[config.mk]
export PLATFORM = ihp-sg13g2
export DESIGN_NAME = secp256k1_inv_mod
export DESIGN_NICKNAME = d
export VERILOG_FILES = /design/src/rtl/secp256k1_inv_mod.sv
export SDC_FILE = /design/constraint.sdc
export NUM_CORES = 2
export LEC_CHECK = 0
export BUFFER_PORTS_ARGS = -buffer_cell sg13g2_buf_2
export CAP_MARGIN = 20
export CORE_AREA = 17 17 421 424
export CTS_CLUSTER_DIAMETER = 30
export DETAILED_ROUTE_END_ITERATION = 10
export DIE_AREA = 0 0 438 441
export GPL_TIMING_DRIVEN = 0
export PLACE_DENSITY = 0.91
export SETUP_SLACK_MARGIN = 0.15
export SLEW_MARGIN = 20
export SYNTH_ARGS = -nofsm -noshare
export SYNTH_HDL_FRONTEND = slang
export SYNTH_SLANG_ARGS = --single-unit
export TNS_END_PERCENT = 1
[constraint.sdc]
create_clock -name clk -period 49.8 [get_ports clk]
set_input_delay 9.96 -clock clk [delete_from_list [all_inputs] [get_ports clk]]
set_output_delay 9.96 -clock clk [all_outputs]
set_load 0.01 [all_outputs]
[src/rtl/secp256k1_inv_mod.sv]
// Modular inverse a^(p-2) mod p on secp256k1 by left-to-right square-and-multiply over an external
// modular multiplier. Define SECP256K1_INV_MOD_ZERO_CHECK_EN to short-cut a == 0 with zero_err.
module secp256k1_inv_mod (
  input  logic         clk,
  input  logic         rst,
  input  logic         start,
  input  logic [255:0] a,
  output logic [255:0] result,
  output logic         done,
  output logic         busy,
  output logic         zero_err,
  output logic         mul_start,
  output logic [255:0] mul_a,
  output logic [255:0] mul_b,
  input  logic [255:0] mul_result,
  input  logic         mul_done
);

  localparam logic [255:0] EXP =
    256'hFFFFFFFF_FFFFFFFF_FFFFFFFF_FFFFFFFF_FFFFFFFF_FFFFFFFF_FFFFFFFE_FFFFFC2D;

  typedef enum logic [2:0] {
    IDLE      = 3'd0,
    SQR_ISSUE = 3'd1,
    SQR_WAIT  = 3'd2,
    MUL_ISSUE = 3'd3,
    MUL_WAIT  = 3'd4,
    FINISH    = 3'd5
  } state_t;

  state_t       state_r, state_s;
  logic [255:0] acc_r, acc_s;
  logic [255:0] base_r, base_s;
  logic [7:0]   idx_r, idx_s;
  logic [255:0] result_r, result_s;
  logic         done_r, done_s;
  logic         busy_r;
  logic         mul_start_r, mul_start_s;
  logic [255:0] mul_a_r, mul_a_s;
  logic [255:0] mul_b_r, mul_b_s;
  // zhold_r marks the extra FINISH cycle taken by the zero short-cut
  logic         zhold_r, zhold_s;
  logic         zero_skip_s;

`ifdef SECP256K1_INV_MOD_ZERO_CHECK_EN
  logic         zero_err_r;
  assign zero_skip_s = (a == 256'd0);
  assign zero_err    = zero_err_r;
`else
  assign zero_skip_s = 1'b0;
  assign zero_err    = 1'b0;
`endif

  assign result    = result_r;
  assign done      = done_r;
  assign busy      = busy_r;
  assign mul_start = mul_start_r;
  assign mul_a     = mul_a_r;
  assign mul_b     = mul_b_r;

  // Next-state and next-output logic; outputs are registered from the values decided here
  always_comb begin
    state_s     = state_r;
    acc_s       = acc_r;
    base_s      = base_r;
    idx_s       = idx_r;
    result_s    = result_r;
    done_s      = 1'b0;
    mul_start_s = 1'b0;
    mul_a_s     = mul_a_r;
    mul_b_s     = mul_b_r;
    zhold_s     = 1'b0;
    case (state_r)
      IDLE: begin
        if (start) begin
          base_s = a;
          acc_s  = a;
          idx_s  = 8'd254;
          if (zero_skip_s) begin
            state_s = FINISH;
            zhold_s = 1'b1;
          end else begin
            state_s     = SQR_ISSUE;
            mul_start_s = 1'b1;
            mul_a_s     = a;
            mul_b_s     = a;
          end
        end else begin
          state_s = IDLE;
        end
      end
      SQR_ISSUE: begin
        state_s = SQR_WAIT;
      end
      SQR_WAIT: begin
        if (mul_done) begin
          acc_s = mul_result;
          if (EXP[idx_r]) begin
            state_s     = MUL_ISSUE;
            mul_start_s = 1'b1;
            mul_a_s     = mul_result;
            mul_b_s     = base_r;
          end else if (idx_r == 8'd0) begin
            state_s  = FINISH;
            done_s   = 1'b1;
            result_s = mul_result;
          end else begin
            idx_s       = idx_r - 8'd1;
            state_s     = SQR_ISSUE;
            mul_start_s = 1'b1;
            mul_a_s     = mul_result;
            mul_b_s     = mul_result;
          end
        end else begin
          state_s = SQR_WAIT;
        end
      end
      MUL_ISSUE: begin
        state_s = MUL_WAIT;
      end
      MUL_WAIT: begin
        if (mul_done) begin
          acc_s = mul_result;
          if (idx_r == 8'd0) begin
            state_s  = FINISH;
            done_s   = 1'b1;
            result_s = mul_result;
          end else begin
            idx_s       = idx_r - 8'd1;
            state_s     = SQR_ISSUE;
            mul_start_s = 1'b1;
            mul_a_s     = mul_result;
            mul_b_s     = mul_result;
          end
        end else begin
          state_s = MUL_WAIT;
        end
      end
      FINISH: begin
        if (zhold_r) begin
          state_s  = FINISH;
          done_s   = 1'b1;
          result_s = 256'd0;
        end else begin
          state_s = IDLE;
        end
      end
      default: begin
        state_s = IDLE;
      end
    endcase
  end

  // State, datapath and registered outputs
  always_ff @(posedge clk or posedge rst) begin
    if (rst) begin
      state_r     <= IDLE;
      acc_r       <= 256'd0;
      base_r      <= 256'd0;
      idx_r       <= 8'd0;
      result_r    <= 256'd0;
      done_r      <= 1'b0;
      busy_r      <= 1'b0;
      mul_start_r <= 1'b0;
      mul_a_r     <= 256'd0;
      mul_b_r     <= 256'd0;
      zhold_r     <= 1'b0;
    end else begin
      state_r     <= state_s;
      acc_r       <= acc_s;
      base_r      <= base_s;
      idx_r       <= idx_s;
      result_r    <= result_s;
      done_r      <= done_s;
      busy_r      <= (state_s != IDLE);
      mul_start_r <= mul_start_s;
      mul_a_r     <= mul_a_s;
      mul_b_r     <= mul_b_s;
      zhold_r     <= zhold_s;
    end
  end

`ifdef SECP256K1_INV_MOD_ZERO_CHECK_EN
  // zero_err rises together with the done that closes the zero short-cut
  always_ff @(posedge clk or posedge rst) begin
    if (rst) begin
      zero_err_r <= 1'b0;
    end else begin
      zero_err_r <= zhold_r;
    end
  end
`endif

endmodule

== After elaboration in Yosys (flattened, before gate mapping) ==
Memories as Yosys holds them, arrays and structs flattened.
Index checks and enable logic that the tools add are counted.
Cells by class
  add/sub/neg operators: 1
  magnitude comparators: 1
  multiplexer cells: 40
  reductions and logical operators: 9
  bitwise logic cells: 1
  equal/unequal tests: 9
Operators with widths (count)
  256-bit 2-to-1 mux: 13
  256-bit one-hot mux with 3 select lines: 2
  256-bit one-hot mux with 2 select lines: 1
  8-bit 2-to-1 mux: 5
  8-bit one-hot mux with 3 select lines: 1
  3-bit one-hot mux with 5 select lines: 1
  3-bit 2-to-1 mux: 4
  1-bit 2-to-1 mux: 11
  5-bit AND reduction: 2
  8-bit by 9-bit less-than comparator with 1-bit output, second input constant: 1
  3-bit nonzero test: 3
  8-bit zero test: 1
  2-bit != test, second input constant: 4
  8-bit by 1-bit subtractor with 8-bit output, second input constant: 1
  3-bit by 2-bit equality test with 1-bit output, second input constant: 2
  3-bit equality test, second input constant: 2
  4-bit AND reduction: 1
  3-bit by 1-bit equality test with 1-bit output, second input constant: 1
  3-bit zero test: 1
  1-bit one-hot mux with 3 select lines: 1
  1-bit one-hot mux with 2 select lines: 1
  2-bit AND reduction: 1
  1-bit NOT: 1
Storage, ports and cells
  input bits: 516
  memory bits (read-only): 256
  flip-flop bits (word level): 1038
  memories: 1
  output and inout port bits: 772
  logic and storage cells: 71
Memories
  (no name shown): words 256, width 1, read ports 1, clocked after memory_dff 0, wr ports 0, RTL line 98  | if (EXP[idx_r]) begin

== Logic depth before layout (Yosys ltp) ==
  depth in word-level cells: 6
  gate-level depth with buffers: 11
  gate-level depth less buffers: 5

== Worst setup path before layout ==
OpenSTA, ideal clock, no wires.
  kind: input port to flip-flop
  start point: input port mul_done
  end point: register mul_b_r[0], in the netlist mul_b[0]
  library setup time: 0.125 ns
  cell stages on the path: 10
  path slack: 38.734 ns
  data required time: 49.675 ns
  buffers on the path: 5
  arrival time: 10.942 ns
  cells stage by stage: buf_4 > nor2b_1 > mux2_1 > buf_4 > nand3_1 > buf_8 > buf_16 > buf_8 > a221oi_1 > o21ai_1
On the way
  word-level cells in the longest chain between the ends: 2
  elaborated cells on any way between the ends: 3
  those cells by class: eq/ne: 2; reduce/logical: 1
RTL lines
  start: declaration: RTL line 16  | input logic mul_done
  2-bit != test (no source line)
  4-bit AND reduction (no source line) *
  end signal: assignment: RTL line 178  | mul_b_r <= mul_b_s;
  end: declaration: RTL line 40  | logic [255:0] mul_b_r, mul_b_s;
Mark *: on every way between the ends. The rest lies on a longest branch, timed or not.
A chain may end at the register's enable or synchronous reset.

== Worst setup path after layout ==
  start point: input port mul_done
  end point: register mul_b_r[231], in the netlist mul_b[231]
The elaborated chain is that of the path after synthesis.

==> flow_metrics.env <==
export IMPL_fp_dieArea_um2=193000
export IMPL_skew_ns=0.0289
export IMPL_dp_hpwl_mm=237
export IMPL_worstPathMaxFanout=8
export IMPL_powerDensity_nw_per_um2=37.1
export IMPL_htree_num_levels=6
export IMPL_grt_busiest_layer="Metal2"
export IMPL_final_core_util_pct=73.5
export IMPL_drv_fanout=1
export IMPL_detail_route_antenna_nets=0
export IMPL_io_buffers=1285
export IMPL_worst_pin_slew_ns=0.754
export IMPL_syn_nets=4584
export IMPL_holdBufCountCts=0
export IMPL_die_h_um=441
export IMPL_detailed_place_area_um2=101000
export IMPL_start_util_pct=52.5
export IMPL_fillCellCount=5275
export IMPL_antenna_found_initial=6
export IMPL_syn_instance_count=4068
export IMPL_drc=0
export IMPL_fmax_mhz=79.6
export IMPL_postCtsSetupBuffers=0
export IMPL_slew_viol_final=0
export IMPL_crit_required_ns=50.05
export IMPL_irDropWorstVdd_mv=1.38
export IMPL_grt_pass1_vias=48700
export IMPL_fin_nets=6739
export IMPL_dp_slack_ns=36.90
export IMPL_max_cap_violations=0
export IMPL_syn_area_um2=85700
export IMPL_slowest_stage="buf_1"
export IMPL_clockBufferDepth=4
export IMPL_dr_pass1_iters=5
export IMPL_critical_path_class="in -> reg"
export IMPL_numCtsBuffers=344
export IMPL_crit_family="buffers and inverters"
export IMPL_cts_sinks=1038
export IMPL_cts_tree="built"
export IMPL_synth_top_cells_by_count="1,038 x dfrbpq_1, 519 x o21ai_1, 269 x inv_1"
export IMPL_rr_startpoint="idx_r[5]$_DFFE_PP0P_"
export IMPL_arrival_ns=12.82
export IMPL_grt_overflow=0
export IMPL_wl_metal4_mm=65.1
export IMPL_ctsResizeCount=0
export IMPL_drtIter0Drc=7646
export IMPL_slew_headroom_pct=69.9
export IMPL_synth_area_top_cells="dfrbpq_1 59%, mux2_1 5.5%, o21ai_1 5.5%, a221oi_1 4.4%, a21o_1 3.9%"
export IMPL_ys_ff_latch=1038
export IMPL_design_area_um2=120000
export IMPL_grt_max_degree=17
export IMPL_min_from="mul_a[44]$_DFFE_PP0P_"
export IMPL_ios=1288
export IMPL_critPathMostFrequentCell="buf_1"
export IMPL_grtUsagemetal4_pct=8.16
export IMPL_synth_top_area_share_pct=59.3
export IMPL_fin_crit_sh_pct=25.2
export IMPL_final_setup_tns_ns=0
export IMPL_yosysSeqAreaShare_pct=59.3
export IMPL_grtUsagemetal2_pct=53.4
export IMPL_hold_viol_final=0
export IMPL_use_metal3_pct=31.5
export IMPL_synth_top_area_cell="dfrbpq_1"
export IMPL_worstPathCellList="buf_4, buf_1, nor2b_1, mux2_1, buf_4, nand3_1, buf_8, buf_1, buf_16, buf_1, buf_8, buf_1, a221oi_1, o21ai_1"
export IMPL_status="finished, violations left"
export IMPL_violations="max-fanout violations"
export IMPL_yosysWarnings=1
export IMPL_syn_area_per_cell_um2=21.1
export IMPL_cts_root_buf="buf_16"
export IMPL_setup_viol=0
export IMPL_vias=52100
export IMPL_via_per_inst=8.12
export IMPL_post_synth_top_count_cell="dfrbpq_1"
export IMPL_hp_class="reg -> reg"
export IMPL_path_buf_inv=9
export IMPL_grt_usage_pct=22.7
export IMPL_synthFlopType="dfrbpq_1"
export IMPL_grt_pass1_wl_mm=484
export IMPL_cp_slowest_stage_delay_ns=0.38
export IMPL_rsz0062_at_grt="false"
export IMPL_fin_ws_ns=37.24
export IMPL_wire_per_inst_um=55.5
export IMPL_startpoint="mul_done"
export IMPL_wl_metal2_mm=148
export IMPL_cts_clk_slew_worst_paths_ns=0.02
export IMPL_core_area_um2=163000
export IMPL_p_leak_uw=4.21
export IMPL_drive_above_1_share_pct=31.2
export IMPL_gp_congestion=0.669
export IMPL_std_cell_rows=107
export IMPL_area_growth_pct=40.0
export IMPL_wl_metal3_mm=138
export IMPL_layout_min_cycle_time_ns=12.56
export IMPL_drt_total_wl_mm=356
export IMPL_synth_distinct_cells=34
export IMPL_nWellTaps=0
export IMPL_start_kind="input port"
export IMPL_die_w_um=438
export IMPL_cp_end_kind="flip-flop"
export IMPL_clkLatencyLatePin_ns=0.44
## cells by family (layout without fill, tap and decap cells)
| family | Yosys count | in the layout | synth area share (%) |
|---|---|---|---|
| simple gates | 825 | 825 | 9.35 |
| other cells | 1 | 3 | 0.00847 |
| buf+inv | 635 | 2982 | 8.61 |
| xor+xnor | 1 | 1 | 0.0169 |
| compound gates | 1308 | 1308 | 17.2 |
| flops | 1038 | 1038 | 59.3 |
| mux | 260 | 260 | 5.51 |
## per-stage QoR
step | std cells | hold slack, ns | total power [µW]
after floorplan | 4068 | 0.287 | 2260
after global placement | 5353 | 0.271 | 2690
after detailed placement | 5877 | 0.275 | 2690
after CTS | 6415 | 0.283 | 4370
after global routing | 6417 | 0.293 | 4520
final | 6417 | 0.281 | 4450
## flip-flops by register name (all words and copies together) (netlist names)
name	flops
idx_r	8
mul_a	256
busy	1
done	1
state_r	3
base_r	256
mul_start	1
result	256
mul_b	256
## area by class of cell
cell class | count | area [µm²] | share of cell area [%]
inverters | 269 | 1460 | 1.22
flip-flops and latches | 1038 | 50900 | 42.4
repair buffers | 1809 | 15500 | 12.9
plain buffers | 366 | 5910 | 4.93
clock buffers | 417 | 18000 | 15.0
diodes | 2 | 10.9 | 0.00908
multi-input cells | 2394 | 27500 | 22.9
clock inverters | 121 | 822 | 0.685
tie cells | 1 | 7.26 | 0.00605
## metal layers
layer   vias to the layer above  part of all wire (%)
Metal1                    20000                     -
Metal2                    25200                    42
Metal3                     6443                    39
Metal4                      457                    18
Metal5                        -                   1.3
## worst register-to-register path, stage delays in order (launching register included)
cell and delay [ns]:
dfrbpq_1 0.17, buf_8 0.09, nor4_2 0.27, nand4_1 0.22, nand3_1 0.12, buf_8 0.10
buf_1 0.46, buf_16 0.22, buf_1 0.58, buf_8 0.24, buf_1 0.23, nand2_1 0.13
o21ai_1 0.10
## power breakdown
group / internal, µW / switching [µW] / total, µW
clock: 1160 / 442 / 1610
combinational: 433 / 716 / 1150
sequential: 1560 / 132 / 1690
total: 3150 / 1290 / 4450
## cell usage in the layout, fill, tap and decap left out, drive strengths merged
cell	count
xor2	1
dfrbpq	1038
and2	261
or4	3
tielo	1
mux2	260
a21o	263
a21oi	7
nand3b	1
buf	2592
a221oi	260
nor4	5
nor2b	2
nand2b	4
and3	258
antennanp	2
a22oi	259
nand4	1
and4	3
nand3	5
nor2	8
nor3	8
inv	390
o21ai	519
nand2	265
or2	1
## worst paths after layout
check | endpoint | slack [ns] | cells after the start
worst max-delay path | mul_b[231]$_DFFE_PP0P_ | 37.24 | 14
worst min-delay path | mul_a[44]$_DFFE_PP0P_ | 0.28 | 2
worst max register to register | mul_a[119]$_DFFE_PP0P_ | 46.71 | 12
worst min register to register | mul_a[44]$_DFFE_PP0P_ | 0.28 | 2
max in group asynchronous | mul_a[184]$_DFFE_PP0P_ | 38.16 | 9
min in group asynchronous | result[245]$_DFFE_PP0P_ | 10.43 | 5
(Power assumes the default switching activity.)
